**src/rtl/io_port_ctrl.sv**
```systemverilog
// I/O controller for the accumulator processor: switch-entry FIFO serving IN requests,
// BRK hold until a resume press, and sign-magnitude display channels.
module io_port_ctrl #(
    parameter int DATA_W     = 32,
    parameter int NUM_OUT    = 2,
    parameter int FIFO_DEPTH = 4,
    localparam int CH_W      = (NUM_OUT > 1) ? $clog2(NUM_OUT) : 1,
    localparam int CNT_W     = $clog2(FIFO_DEPTH + 1)
) (
    input  logic                      button_clock,
    input  logic                      reset,
    input  logic [DATA_W-1:0]         sw_data,
    input  logic                      sw_valid,
    input  logic                      io_rd,
    input  logic                      io_wr,
    input  logic [CH_W-1:0]           io_ch,
    input  logic [DATA_W-1:0]         wr_data,
    input  logic                      brk,
    output logic [DATA_W-1:0]         rd_data,
    output logic                      rd_valid,
    output logic                      stall,
    output logic                      ack_toggle,
    output logic [NUM_OUT*DATA_W-1:0] out_mag,
    output logic [NUM_OUT-1:0]        out_neg,
    output logic [NUM_OUT-1:0]        out_ovf,
    output logic [CNT_W-1:0]          fifo_count,
    output logic                      fifo_full,
    output logic                      in_overrun
);

    localparam int PTR_W = $clog2(FIFO_DEPTH);
    localparam logic [DATA_W-1:0] MIN_NEG = {1'b1, {(DATA_W-1){1'b0}}};

    typedef enum logic [1:0] {
        IDLE     = 2'd0,
        WAIT_IN  = 2'd1,
        BRK_HOLD = 2'd2
    } state_t;

    state_t state, state_next;

    logic [DATA_W-1:0] mem [FIFO_DEPTH];
    logic [PTR_W-1:0]  wr_ptr, rd_ptr;
    logic              fifo_empty;
    logic              pop_en, push_req, push_en, drop, resume;
    logic              wr_neg;
    logic [DATA_W-1:0] wr_mag;

    assign fifo_empty = (fifo_count == '0);
    assign fifo_full  = (fifo_count == CNT_W'(FIFO_DEPTH));
    assign stall      = (state != IDLE);

    // Pops only happen when a read is being served; WAIT_IN drains the word pushed on the previous edge.
    assign pop_en   = !fifo_empty && ((state == IDLE && io_rd) || state == WAIT_IN);
    assign push_req = sw_valid && (state != BRK_HOLD);
    assign push_en  = push_req && (!fifo_full || pop_en);
    assign drop     = push_req && fifo_full && !pop_en;
    assign resume   = (state == BRK_HOLD) && sw_valid;

    assign wr_neg = wr_data[DATA_W-1];
    assign wr_mag = wr_neg ? (DATA_W'(0) - wr_data) : wr_data;

    always_comb begin
        state_next = state;
        case (state)
            IDLE: begin
                if (io_rd) begin
                    if (fifo_empty) state_next = WAIT_IN;
                end else if (brk) begin
                    state_next = BRK_HOLD;
                end
            end
            WAIT_IN:  if (!fifo_empty) state_next = IDLE;
            BRK_HOLD: if (sw_valid) state_next = IDLE;
            default:  state_next = IDLE;
        endcase
    end

    always_ff @(posedge button_clock) begin
        if (push_en) mem[wr_ptr] <= sw_data;
    end

    always_ff @(posedge button_clock) begin
        if (reset) begin
            state      <= IDLE;
            wr_ptr     <= '0;
            rd_ptr     <= '0;
            fifo_count <= '0;
            rd_data    <= '0;
            rd_valid   <= 1'b0;
            ack_toggle <= 1'b0;
            in_overrun <= 1'b0;
            out_mag    <= '0;
            out_neg    <= '0;
            out_ovf    <= '0;
        end else begin
            state    <= state_next;
            rd_valid <= pop_en;
            if (pop_en) begin
                rd_data <= mem[rd_ptr];
                rd_ptr  <= rd_ptr + 1'b1;
            end
            if (push_en) wr_ptr <= wr_ptr + 1'b1;
            case ({push_en, pop_en})
                2'b10:   fifo_count <= fifo_count + 1'b1;
                2'b01:   fifo_count <= fifo_count - 1'b1;
                default: fifo_count <= fifo_count;
            endcase
            if (pop_en || resume) ack_toggle <= ~ack_toggle;
            if (drop) in_overrun <= 1'b1;
            for (int k = 0; k < NUM_OUT; k++) begin
                if (io_wr && int'(io_ch) == k) begin
                    out_mag[k*DATA_W +: DATA_W] <= wr_mag;
                    out_neg[k]                  <= wr_neg;
                    out_ovf[k]                  <= (wr_data == MIN_NEG);
                end
            end
        end
    end

endmodule

```
**config.mk**
```make
export PLATFORM = asap7
export DESIGN_NAME = io_port_ctrl
export DESIGN_NICKNAME = d
export VERILOG_FILES = /design/src/rtl/io_port_ctrl.sv
export SDC_FILE = /design/constraint.sdc
export NUM_CORES = 1
export LEC_CHECK = 0
export BUFFER_PORTS_ARGS = -buffer_cell BUFx3_ASAP7_75t_R
export CAP_MARGIN = 15
export CORE_ASPECT_RATIO = 2
export CORE_MARGIN = 0.75
export CORE_UTILIZATION = 45
export CORNER = TC
export CTS_CLUSTER_DIAMETER = 20
export DETAILED_ROUTE_END_ITERATION = 7
export PLACE_DENSITY = 0.78
export SLEW_MARGIN = 20
export SYNTH_ARGS = -nofsm -noshare
export SYNTH_HDL_FRONTEND = slang
export SYNTH_SLANG_ARGS = --single-unit
```
**constraint.sdc**
```tcl
# times in ps, capacitances in fF
create_clock -name button_clock -period 270 [get_ports button_clock]
set_input_delay 54 -clock button_clock [delete_from_list [all_inputs] [get_ports button_clock]]
set_output_delay 54 -clock button_clock [all_outputs]
set_load 1 [all_outputs]
```
# Word-level counts from Yosys, hierarchy flattened
# Memories as Yosys holds them, arrays and structs flattened. A register that Yosys moved wholly into a read port is not among the register bits.
# Cells that the tools add are included.
# totals
regBits	80
mem_bits_rw	128
input_bits	71
out_inout_bits	108
n_memories	1
# memory_table
memory	words	width	read_ports	rd_ports_with_merged_regs	write_ports	line	rtl
mem	4	32	1	1	1	42	logic [DATA_W-1:0] mem [FIFO_DEPTH];
# classes
n_addsub	5
n_eq_ne	11
mux	10
bitwise_logic	2
n_reduce_logical	20
# op_table
cell	count
32-bit equality test, second input constant	1
32-bit 2-to-1 mux	1
1-bit by 32-bit subtractor with 32-bit output, first input constant	1
2-bit 2-to-1 mux	5
1-bit logical AND	9
2-bit inequality test, second input constant	3
3-bit inequality test, second input constant	2
2-bit case mux with 3 select lines	1
3-bit case mux with 2 select lines	1
2-bit by 1-bit adder with 2-bit output, second input constant	2
2-bit by 1-bit equality test with 1-bit output, second input constant	2
2-bit equality test, second input constant	2
4-bit AND reduction	1
2-bit nonzero test	2
3-bit by 1-bit adder with 3-bit output, second input constant	1
3-bit equality test, second input constant	1
1-bit logical NOT	3
3-bit logical NOT	1
1-bit logical OR	3
3-bit by 1-bit subtractor with 3-bit output, second input constant	1
2-bit logical NOT	1
1-bit 2-to-1 mux	2
1-bit inverter	2

# Logic depth before layout (Yosys ltp)
# Gate-level depths: netlist (run 1).
# logic_depth
depth_word	8
ltp_mapped	8
ltp_nobuf	6

# Least setup slack after synthesis (run 1)
# No wires, ideal clock.
# synth_path
path_type	flip-flop to flip-flop
from	register state[0]
to	memory mem[1][22]
setup_ps	20.0
t_arrival_ps	262.7
required_time_ps	250.0
slack_ps	-12.7
path_stages_with_launch	8
path_buffers	2
path_cell_list	DFFHQNx1 INVx1 OA21x2 OA211x2 BUFx3 NAND2x1 BUFx2 AO21x1
# synth_between
elab_chain_cells	8
elab_cells_between_ends	11
cone_classes	eq/ne: 2; mux: 2; reduce/logical: 7
# synth_lines
element	line	rtl
start, declared	40	state_t state, state_next;
start signal, assigned	97	state <= state_next;
2-bit logical NOT	54	assign pop_en = !fifo_empty && ((state == IDLE && io_rd) || state == WAIT_IN);
1-bit logical AND	54	
1-bit logical OR	54	
1-bit logical AND	54	
1-bit logical OR	56	assign push_en = push_req && (!fifo_full || pop_en);
1-bit logical AND (*)	56	
1-bit 2-to-1 mux (*)	80	if (push_en) mem[wr_ptr] <= sw_data;
1-bit 2-to-1 mux (not written as such) (*)	80	
end, declared	42	
# Every way passes the cells marked *; elsewhere a longest branch is shown, timed or not.

# Final worst setup path (run 1)
# layout_path
from	register fifo_count[0]
to	memory mem[0][23]
# layout_between
elab_chain_cells	7
elab_cells_between_ends	9
cone_classes	eq/ne: 1; mux: 2; reduce/logical: 6
# layout_lines
element	line	rtl
start, declared	26	output logic [CNT_W-1:0] fifo_count,
start signal, assigned	105	2'b10: fifo_count <= fifo_count + 1'b1;
start signal, assigned	106	2'b01: fifo_count <= fifo_count - 1'b1;
start signal, assigned	107	default: fifo_count <= fifo_count;
3-bit logical NOT	49	assign fifo_empty = (fifo_count == '0);
1-bit logical NOT	-	
1-bit logical AND	54	
1-bit logical OR (*)	56	
1-bit logical AND (*)	56	
1-bit 2-to-1 mux (*)	80	
1-bit 2-to-1 mux (not written as such) (*)	80	
# Marks and branches as above.

==> results.md, run 1 <==
* Status: complete, but fails checks
* Violated checks: setup timing
* Crit path max-delay family: simple AND/OR/NAND/NOR gates
* Floorplan die height at 28.5 µm
* Worst Hold Launch: wr_data[14]
* Total Power at 0.00325 W
* Ratio of cells with drive above 1 in the final layout at 38.9%
* Mapped Cells at 1,331
* Seq/Total Area, Yosys at 42.2%
* Multi-input logic area at 78.4 µm²
* Routed length on M4 at 447 µm
* Pleak at 194 nW
* Post-route setup slack at -16.1 ps
* Worst Setup Start Kind: flip-flop
* Worst slew pin tran at 84.2 ps
* Buffers on Ports at 178
* Area grow syn2layout at 22.3%
* Routed Antenna Nets at 0
* Slew Limit Fails at 0
* Tmin final at 286 ps
* Clk buf depth at 3
* Critical setup path kind: reg2reg
* Post-DP Area at 189 µm²
* R2r endpoint: mem[0][23]
* Final setup fails at 142
* Wl on M2 at 1.29 mm
* Crit share post-route at 106%
* Cell Area, Synth at 164 µm²
* Crit-path slowest cell: DFFHQNx1
* WP buf/inv at 3
* Ant. Diodes at 0
* Inserted Clock Buffers at 13
* Max H-tree Level at 1
* Yosys warning count at 1
* Area of the core at 361 µm²
* Io pins at 179
* R2R depth at 8
* Starting Density at 45.6%
* R2R Path Start: fifo_count[0]
* Sink Count at 238
* GR Util All Layers at 10.8%
* Setup crit end kind: flip-flop
* Final instance area at 201 µm²
* Pwr dens at 16,200 nW/µm²
* Number of distinct library cells after synthesis at 31
* Pin count of the biggest net entering global routing at 73
* CTS root buffer: BUFx8
* CP peak stage delay at 60 ps
* Worst EP arrival at 355 ps
* FF+latch count, synth at 238
* Wire per inst at 2.25 µm
* Final Hold Fails at 0
* RePlAce Congestion at 0.588
* Hold Path End: out_mag[46]
* Chip width at 15.0 µm
* DRT Wirelength at 4.01 mm
* Most used cell, CP: BUFx3
* Non-filler cells, final at 1,784
* Reg area at 69.5 µm²
* GRT overflow at 0
* Total die area at 428 µm²
* CTS tree: done
* Skew-Pair Late Insertion Delay at 84 ps
* Max Cap Viol at 0
* Number of DRC markers in iteration 0 at 282
* Unrepaired setup endpoints after global routing: true
* Global-route wire length before repair at 6.03 mm
* Row Count at 99
* Syn Area/Cell at 0.124 µm²
* Final clock skew at 7.74 ps
* Worst Hold Depth at 3
* Net count reported at finish at 1,650
* HPWL Detailed at 2.82 mm
* Routed vias/inst at 7.14
* Router iterations before antenna repair at 4
* Routed via count at 12,700
* Max Clk Rate at 3500 MHz
* Reg2reg setup slack at -16 ps
* Setup TNS at -714 ps
* Worst Path Required at 339 ps
* Fill count at 1,826
* Slew headroom at 73.7%
* # placed instances at 1,702
* DRC at 0
* Crit path max fanout at 16
* Number of global-route vias before repair at 11,900
* Dpl ws at -35.5 ps
* CP Cell Sequence: NAND2x1 -> OR2x2 -> BUFx3 -> OA211x2 -> BUFx3 -> AND2x4 -> BUFx12f -> AO21x1
* Net count after synthesis at 1,402
* Hold crit path type: in2reg
* M3 routed WL at 2.18 mm
* Clk pin slew, worst setup/hold paths at 24 ps
* VDD IR max at 0.00573 V
* Worst Setup SP: fifo_count[0]
## logic make-up after synthesis
family          count (synthesis)  synth area share (%)
buf+inv                       315                  10.3
flops                         238                  42.2
simple gates                  329                  17.9
compound gates                421                  26.8
xor+xnor                       28                  2.74
## synthesized netlist by cell type
library cell | count | area [µm²]
DFFHQNx1 | 238 | 69.4
INVx1 | 210 | 9.19
AO21x1 | 157 | 13.7
BUFx2 | 98 | 7.14
NAND2x1 | 95 | 8.31
AND3x1 | 93 | 8.14
OA211x2 | 90 | 10.5
OA21x2 | 88 | 8.98
AOI21x1 | 68 | 7.93
OR3x1 | 66 | 5.77
OR4x1 | 27 | 2.76
AND2x2 | 24 | 2.10
XNOR2x2 | 24 | 3.85
OR2x2 | 10 | 0.875
BUFx3 | 5 | 0.437
OAI21x1 | 5 | 0.583
OR5x1 | 5 | 0.583
NOR2x1 | 4 | 0.350
AOI211x1 | 3 | 0.525
OA31x2 | 3 | 0.656
XOR2x2 | 3 | 0.481
AND4x1 | 2 | 0.204
AND5x1 | 2 | 0.233
AO211x2 | 2 | 0.467
AO33x2 | 2 | 0.292
AOI22x1 | 2 | 0.292
AO32x1 | 1 | 0.117
BUFx4 | 1 | 0.102
INVx2 | 1 | 0.0583
NAND3x1 | 1 | 0.160
XNOR2x1 | 1 | 0.175
## timing repair
action / CTS / global route
setup buffers: 7 / 7
gates cloned: 0 / 14
hold buffers: 33 / 1
pin swaps: 8 / 98
endpoints found under the setup margin: 3 / 140
endpoints found under the hold margin: 34 / 1
resized for setup: 10 / 60
## layout make-up
class / count / share of cell area (%)
sequential: 238 / 34.5
tap: 198 / 2.87
clock inverter: 5 / 0.297
multi-input combinational: 778 / 39.0
timing repair buffer: 337 / 16.4
clock buffer: 17 / 2.20
inverter: 211 / 4.68
## power breakdown
part,internal (W),switching [W]
logic,0.000510,0.000432
clock network,0.000359,0.000378
registers,0.00145,0.000120
## per-layer routing
metal | share of wire, % | global-route usage [%] | up-vias
M4 | 11 | 3.39 | 85
M3 | 54 | 24.4 | 817
M2 | 32 | 21.9 | 6884
M6 | 0 | 0 | 0
M7 | 0 | 0 | -
M5 | 2.6 | 2.40 | 0
M1 | - | - | 4945
## layout by cell type (no fill, tap or decap), drive strengths merged, types with 25 or more instances in the layout
master	n
BUF	354
DFFHQN	238
INV	216
AO21	157
NAND2	95
AND3	93
OA211	90
OA21	88
AOI21	68
OR3	66
OR4	27
XNOR2	25
## worst reg2reg max path, stage by stage, from the launching register on
cell and delay, ps:
DFFHQNx1 60, NAND2x1 22, OR2x2 25, BUFx3 18, OA211x2 42, BUFx3 29, AND2x4 27, BUFx12f 24
AO21x1 26
## stage by stage
step | hold WS, ps | util [%]
global placement | 64.6 | 52.3
floorplan | 62.1 | -
CTS | 1.69 | 54.6
finish | 3.23 | 55.7
detailed placement | 64.7 | 52.3
global route | 0.559 | 55.7
## how the worst max path moves through the flow
stage          slack, ps  cells after the start          end
2_1_floorplan         -4                      6  out_mag[20]
3_3_place_gp         -33                      8  out_mag[40]
3_5_place_dp         -36                      8  out_mag[39]
4_1_cts              -13                      5    fifo_full
5_1_grt              -22                      5    fifo_full
6_report             -16                      8   mem[0][23]
## sequential cells by signal, summed over array words and instances (netlist names)
name and cells:
state 2, wr_ptr 2, fifo_count 3, rd_valid 1, in_overrun 1, rd_data 32, out_mag 64, out_neg 2
mem 128, ack_toggle 1, rd_ptr 2
No activity file was read; power rests on OpenSTA's default activity.
==> inputs of run 2 (changes only) <==
- PLACE_DENSITY: 0.78 -> 0.77
==> run 2 against run 1 <==
Against the previous run:
- worst setup slack gained 10 ps
- largest cell class unchanged
- core utilization down 1.2 points
- the run still ends with setup timing unresolved
- routed wire length decreased by 3.1%
- clock-buffer cell count did not move
- sequential share of layout area up 0.76 points
- sequential power barely moved
- final area is 2.2% lower
==> results.md, run 2 (same netlist as run 1, synthesis figures left out) <==
* Status: complete, but fails checks
* Violated checks: setup timing
* Ant. Diodes at 0 (unchanged)
* Net count reported at finish at 1,627 (-1.4%)
* Inserted Clock Buffers at 13 (unchanged)
* Crit path max fanout at 9 (-7)
* Final Hold Fails at 0 (unchanged)
* Critical setup path kind: reg2reg
* Router iterations before antenna repair at 5 (+1)
* Slew Limit Fails at 0 (unchanged)
* Max Cap Viol at 0 (unchanged)
* Chip width at 15.0 µm (unchanged)
* Io pins at 179 (unchanged)
* # placed instances at 1,692 (-0.59%)
* Routed vias/inst at 7.04 (-1.4%)
* Row Count at 99 (unchanged)
* Wl on M2 at 1.30 mm (+0.78%)
* Starting Density at 45.6% (unchanged)
* Number of DRC markers in iteration 0 at 211 (-25%)
* RePlAce Congestion at 0.576 (-2.1%)
* Clk buf depth at 3 (unchanged)
* Worst EP arrival at 351 ps (-4 ps)
* Buffers on Ports at 178 (unchanged)
* Skew-Pair Late Insertion Delay at 82 ps (-2 ps)
* Fill count at 1,787 (-2.1%)
* Most common cell after layout, fill and taps aside: BUFx3
* Number of global-route vias before repair at 11,700 (-1.8%)
* Routed length on M4 at 413 µm (-7.6%)
* Hold crit path type: in2reg
* Wire per inst at 2.21 µm (-1.8%)
* Max H-tree Level at 1 (unchanged)
* Pwr dens at 16,100 nW/µm² (-0.21%)
* Most flop-heavy register: mem
* Unrepaired setup endpoints after global routing: true
* Max Clk Rate at 3620 MHz (+3.6%)
* Final clock skew at 7.92 ps (+0.177 ps)
* Global-route wire length before repair at 5.95 mm (-1.5%)
* Slew headroom at 60.6% (-13 points)
* VDD IR max at 0.00535 V (-6.7%)
* Total Power at 0.00318 W (-2.4%)
* Sink Count at 238 (unchanged)
* Dpl ws at -34.5 ps (+0.986 ps)
* Tmin final at 276 ps (-10.0 ps)
* Commonest non-fill, non-tap cells in the layout: BUFx3 (248), DFFHQNx1 (235), INVx1 (205)
* Routed via count at 12,400 (-2.7%)
* Routed Antenna Nets at 0 (unchanged)
* Pleak at 184 nW (-5.0%)
* Final setup fails at 24 (-83%)
* CTS tree: done
* Crit share post-route at 102% (-3.7 points)
* GR Util All Layers at 10.6% (-0.15 points)
* Pin count of the biggest net entering global routing at 52 (-29%)
* Worst Path Required at 345 ps (+6 ps)
* DRC at 0 (unchanged)
* CTS root buffer: BUFx8
* Non-filler cells, final at 1,760 (-1.3%)
* GRT overflow at 0 (unchanged)
* Clk pin slew, worst setup/hold paths at 21 ps (-3 ps)
* HPWL Detailed at 2.77 mm (-1.7%)
* Setup crit end kind: flip-flop
* M3 routed WL at 2.09 mm (-3.8%)
* Post-route setup slack at -6.07 ps (+10.0 ps)
* Area grow syn2layout at 19.7%
* Top Registers: mem (128), out_mag (64), rd_data (32)
* Total die area at 428 µm² (unchanged)
* Max FFs per register at 128 (unchanged)
* Ratio of cells with drive above 1 in the final layout at 38.0% (-0.94 points)
* DRT Wirelength at 3.89 mm (-3.1%)
* Setup TNS at -66.7 ps (+648 ps)
* Area of the core at 361 µm² (unchanged)
* Floorplan die height at 28.5 µm (unchanged)
* Worst slew pin tran at 126 ps (+41.9 ps)
* Worst Setup Start Kind: flip-flop
[run 2: cell types whose count changed in the layout (fill, tap and decap cells not counted), sizes merged]
cell / delta
INV: -2
CKINVDC: +1
BUF: -23
[run 2: final cells by class]
cell class / instances / area, µm² / area share (%)
clock buffer: 17 / 4.16 / 2.11
clock inverter: 4 / 0.569 / 0.289
inverter: 211 / 9.37 / 4.77
multi-input combinational: 778 / 78.3 / 39.8
sequential: 238 / 69.5 / 35.3
tap: 198 / 5.77 / 2.93
timing repair buffer: 314 / 29.1 / 14.8
[run 2: timing repair]
action	CTS	global route
pin swaps	3	25
hold buffers	33	0
gates cloned	0	4
setup buffers	3	7
hold endpoints to repair	35	0
setup endpoints to repair	12	59
gates resized for setup	5	22
[run 2: path summary, 6_finish.rpt]
| check | slack [ps] | cells past startpoint | to | start |
|---|---|---|---|---|
| hold reg to reg | 65 | 2 | mem[1][17] | mem[1][17] |
| setup / recovery | -6 | 7 | rd_data[18] | fifo_count[0] |
| hold / removal | 7 | 3 | out_mag[62] | wr_data[30] |
| setup reg to reg | -6 | 7 | rd_data[18] | fifo_count[0] |
[run 2: per-stage QoR]
stage / utilization, % / hold WS, ps / area, µm²
floorplan: - / 62.1 / 165
global placement: 51.9 / 64.5 / 187
detailed placement: 51.9 / 64.5 / 187
CTS: 54.0 / 4.44 / 195
global route: 54.5 / 4.62 / 197
finish: 54.5 / 7.40 / 197
[run 2: power by group]
group / switching, W / internal, W / leakage [nW]
combinational: 0.000419 / 0.000489 / 123
clock: 0.000362 / 0.000327 / 6.80
sequential: 0.000122 / 0.00146 / 54.2
total: 0.000903 / 0.00227 / 184
[run 2: routing by layer]
layer,vias to the layer above,global-route usage [%],share of wire [%]
M6,0,0,0
M5,2,2.17,2.2
M2,6633,21.8,33
M4,82,2.84,11
M7,-,0,0
M1,4897,-,-
M3,772,24.4,54
[run 2: worst max-delay path: stages (launching register included)]
cell and delay, ps:
DFFHQNx1 60, BUFx3 25, AND3x1 29, AO211x2 37, NOR2x2 23, BUFx6f 27, OA211x2 38, OA21x2 24
==> inputs of run 3 (changes only) <==
--- a/config.mk
+++ b/config.mk
@@ -15,2 +15,3 @@
 export DETAILED_ROUTE_END_ITERATION = 7
+export HOLD_SLACK_MARGIN = 3.0
 export PLACE_DENSITY = 0.77
--- a/constraint.sdc
+++ b/constraint.sdc
@@ -4,2 +4,2 @@
 set_output_delay 54 -clock button_clock [all_outputs]
-set_load 1 [all_outputs]
+set_load 5 [all_outputs]
==> run 3 against run 2 <==
Against the previous run:
- the flow still finishes with violations (setup timing)
- global-route usage increased by 0.088 points
- worst hold slack improved by 0.85 ps
- routed wire length increased by 1.4%
- sequential share of layout area decreased by 0.18 points
==> results.md, run 3 (same netlist as run 1, synthesis figures left out) <==
* Status: complete, but fails checks
* Violated checks: setup timing
* Global-route wire length before repair at 5.99 mm (+0.76%)
* Area grow syn2layout at 20.3%
* Most common cell after layout, fill and taps aside: BUFx3
* CP peak stage delay at 61 ps (about the same)
* Ant. Diodes at 0 (unchanged)
* Floorplan die height at 28.5 µm (unchanged)
* Skew-Pair Late Insertion Delay at 82 ps (about the same)
* Fill count at 1,795 (+0.45%)
* Slew headroom at 50.5% (-10 points)
* Unrepaired setup endpoints after global routing: true
* R2R Path Start: fifo_count[0]
* Clk pin slew, worst setup/hold paths at 24 ps (+3 ps)
* Final setup fails at 37 (+54%)
* Post-route setup slack at -14.4 ps (-8.36 ps)
* # placed instances at 1,687 (-0.30%)
* Crit path max fanout at 34 (+25)
* Worst Setup Start Kind: flip-flop
* CTS root buffer: BUFx8
* Chip width at 15.0 µm (unchanged)
* Worst Hold Launch: wr_data[28]
* Setup crit end kind: flip-flop
* GR Util All Layers at 10.7% (+0.088 points)
* Ratio of cells with drive above 1 in the final layout at 38.0% (about the same)
* Router iterations before antenna repair at 4 (-1)
* Tmin final at 284 ps (+8.36 ps)
* CP Cell Sequence: NAND2x1 -> OR2x2 -> BUFx3 -> OA211x2 -> BUFx12f -> AND3x1 -> AO21x1
* Hold Path End: out_mag[60]
* RePlAce Congestion at 0.563 (-2.2%)
* Max Clk Rate at 3520 MHz (-2.9%)
* Wire per inst at 2.24 µm (+1.6%)
* Max FFs per register at 128 (unchanged)
* Routed via count at 12,500 (+0.74%)
* Row Count at 99 (unchanged)
* Io pins at 179 (unchanged)
* Net count reported at finish at 1,624 (-0.18%)
* Final clock skew at 8.33 ps (+0.412 ps)
* Pin count of the biggest net entering global routing at 52 (unchanged)
* Worst Setup SP: fifo_count[0]
* Crit share post-route at 105% (+3.1 points)
* Dpl ws at -33.5 ps (+1.06 ps)
* Clk buf depth at 3 (unchanged)
* R2R depth at 7 (unchanged)
* Worst Path Required at 335 ps (-10 ps)
* Final Hold Fails at 0 (unchanged)
* Total die area at 428 µm² (unchanged)
* Top Registers: mem (128), out_mag (64), rd_data (32)
* Most flop-heavy register: mem
* Routed vias/inst at 7.10 (+0.91%)
* WP buf/inv at 2 (unchanged)
* Buffers on Ports at 178 (unchanged)
* DRT Wirelength at 3.94 mm (+1.4%)
* Commonest non-fill, non-tap cells in the layout: BUFx3 (241), DFFHQNx1 (235), INVx1 (205)
* Area of the core at 361 µm² (unchanged)
* HPWL Detailed at 2.76 mm (-0.45%)
* Non-filler cells, final at 1,757 (-0.17%)
* Number of global-route vias before repair at 11,800 (+0.76%)
* Crit-path slowest cell: DFFHQNx1
* Number of DRC markers in iteration 0 at 270 (+28%)
* Pwr dens at 16,600 nW/µm² (+2.8%)
* Routed Antenna Nets at 0 (unchanged)
* Worst slew pin tran at 158 ps (+32.4 ps)
* VDD IR max at 0.00602 V (+13%)
* Pleak at 187 nW (+1.4%)
* Post-DP Area at 187 µm² (-0.33%)
* WHS at 8.25 ps (+0.854 ps)
* Crit path max-delay family: simple AND/OR/NAND/NOR gates
* DRC at 0 (unchanged)
* Critical setup path kind: reg2reg
* Slew Limit Fails at 0 (unchanged)
* Sink Count at 238 (unchanged)
* Max H-tree Level at 1 (unchanged)
* Reg2reg setup slack at -14 ps (-8 ps)
* Final instance area at 198 µm² (+0.53%)
* GRT overflow at 0 (unchanged)
* Hold crit path type: in2reg
* Max Cap Viol at 0 (unchanged)
* R2r endpoint: mem[2][23]
* Inserted Clock Buffers at 13 (unchanged)
* CTS tree: done
* Worst EP arrival at 349 ps (about the same)
* Starting Density at 45.6% (unchanged)
* Worst Hold Depth at 3 (unchanged)
==> run 3: worst max-delay path by stage <==
stage | end | slack [ps] | cells past startpoint
floorplan | out_mag[20] | -4 | 6
global placement | out_mag[21] | -33 | 6
detailed placement | out_mag[21] | -33 | 6
CTS | fifo_full | -6 | 4
global route | mem[2][23] | -15 | 7
finish | mem[2][23] | -14 | 7
==> run 3: cell type report <==
class	instances	area (µm²)	area share (%)
Sequential cell	238	69.5	35.1
Multi-Input combinational cell	778	78.5	39.7
Timing Repair Buffer	311	29.7	15.0
Clock buffer	15	4.29	2.17
Inverter	211	9.37	4.74
Clock inverter	6	0.714	0.361
Tap cell	198	5.77	2.92
==> run 3: report_power, final <==
| group | leakage, nW | internal [W] | switching (W) |
|---|---|---|---|
| combinational | 125 | 0.000498 | 0.000493 |
| clock | 7.26 | 0.000349 | 0.000366 |
| sequential | 54.2 | 0.00146 | 0.000120 |
==> run 3: timing repair <==
item | CTS | global route
setup buffers | 6 | 5
hold buffers | 32 | 1
cloned | 0 | 5
pin swaps | 5 | 15
endpoints found under the hold margin | 32 | 1
resized for setup | 12 | 43
setup endpoints to repair | 4 | 76
==> run 3: metrics by stage <==
| stage | TNS [ps] | utilization (%) | total power (W) |
|---|---|---|---|
| global placement | -854 | 51.8 | 0.00254 |
| floorplan | -14.3 | - | 0.00235 |
| global route | -406 | 54.8 | 0.00337 |
| detailed placement | -989 | 51.8 | 0.00256 |
| CTS | -14.1 | 54.0 | 0.00326 |
| finish | -240 | 54.8 | 0.00328 |
==> run 3: metal layers <==
| metal | global-route usage [%] | wire length (µm) | up-vias |
|---|---|---|---|
| M1 | - | - | 4891 |
| M2 | 21.7 | 1270 | 6648 |
| M3 | 24.0 | 2070 | 846 |
| M4 | 3.27 | 461 | 93 |
| M5 | 2.88 | 139 | 0 |
| M6 | 0 | 0 | 0 |
| M7 | 0 | 0 | - |
==> run 3: worst min-delay path, stage by stage <==
cell	delay (ps)
BUFx3	15
XOR2x2	25
AOI21x1	10
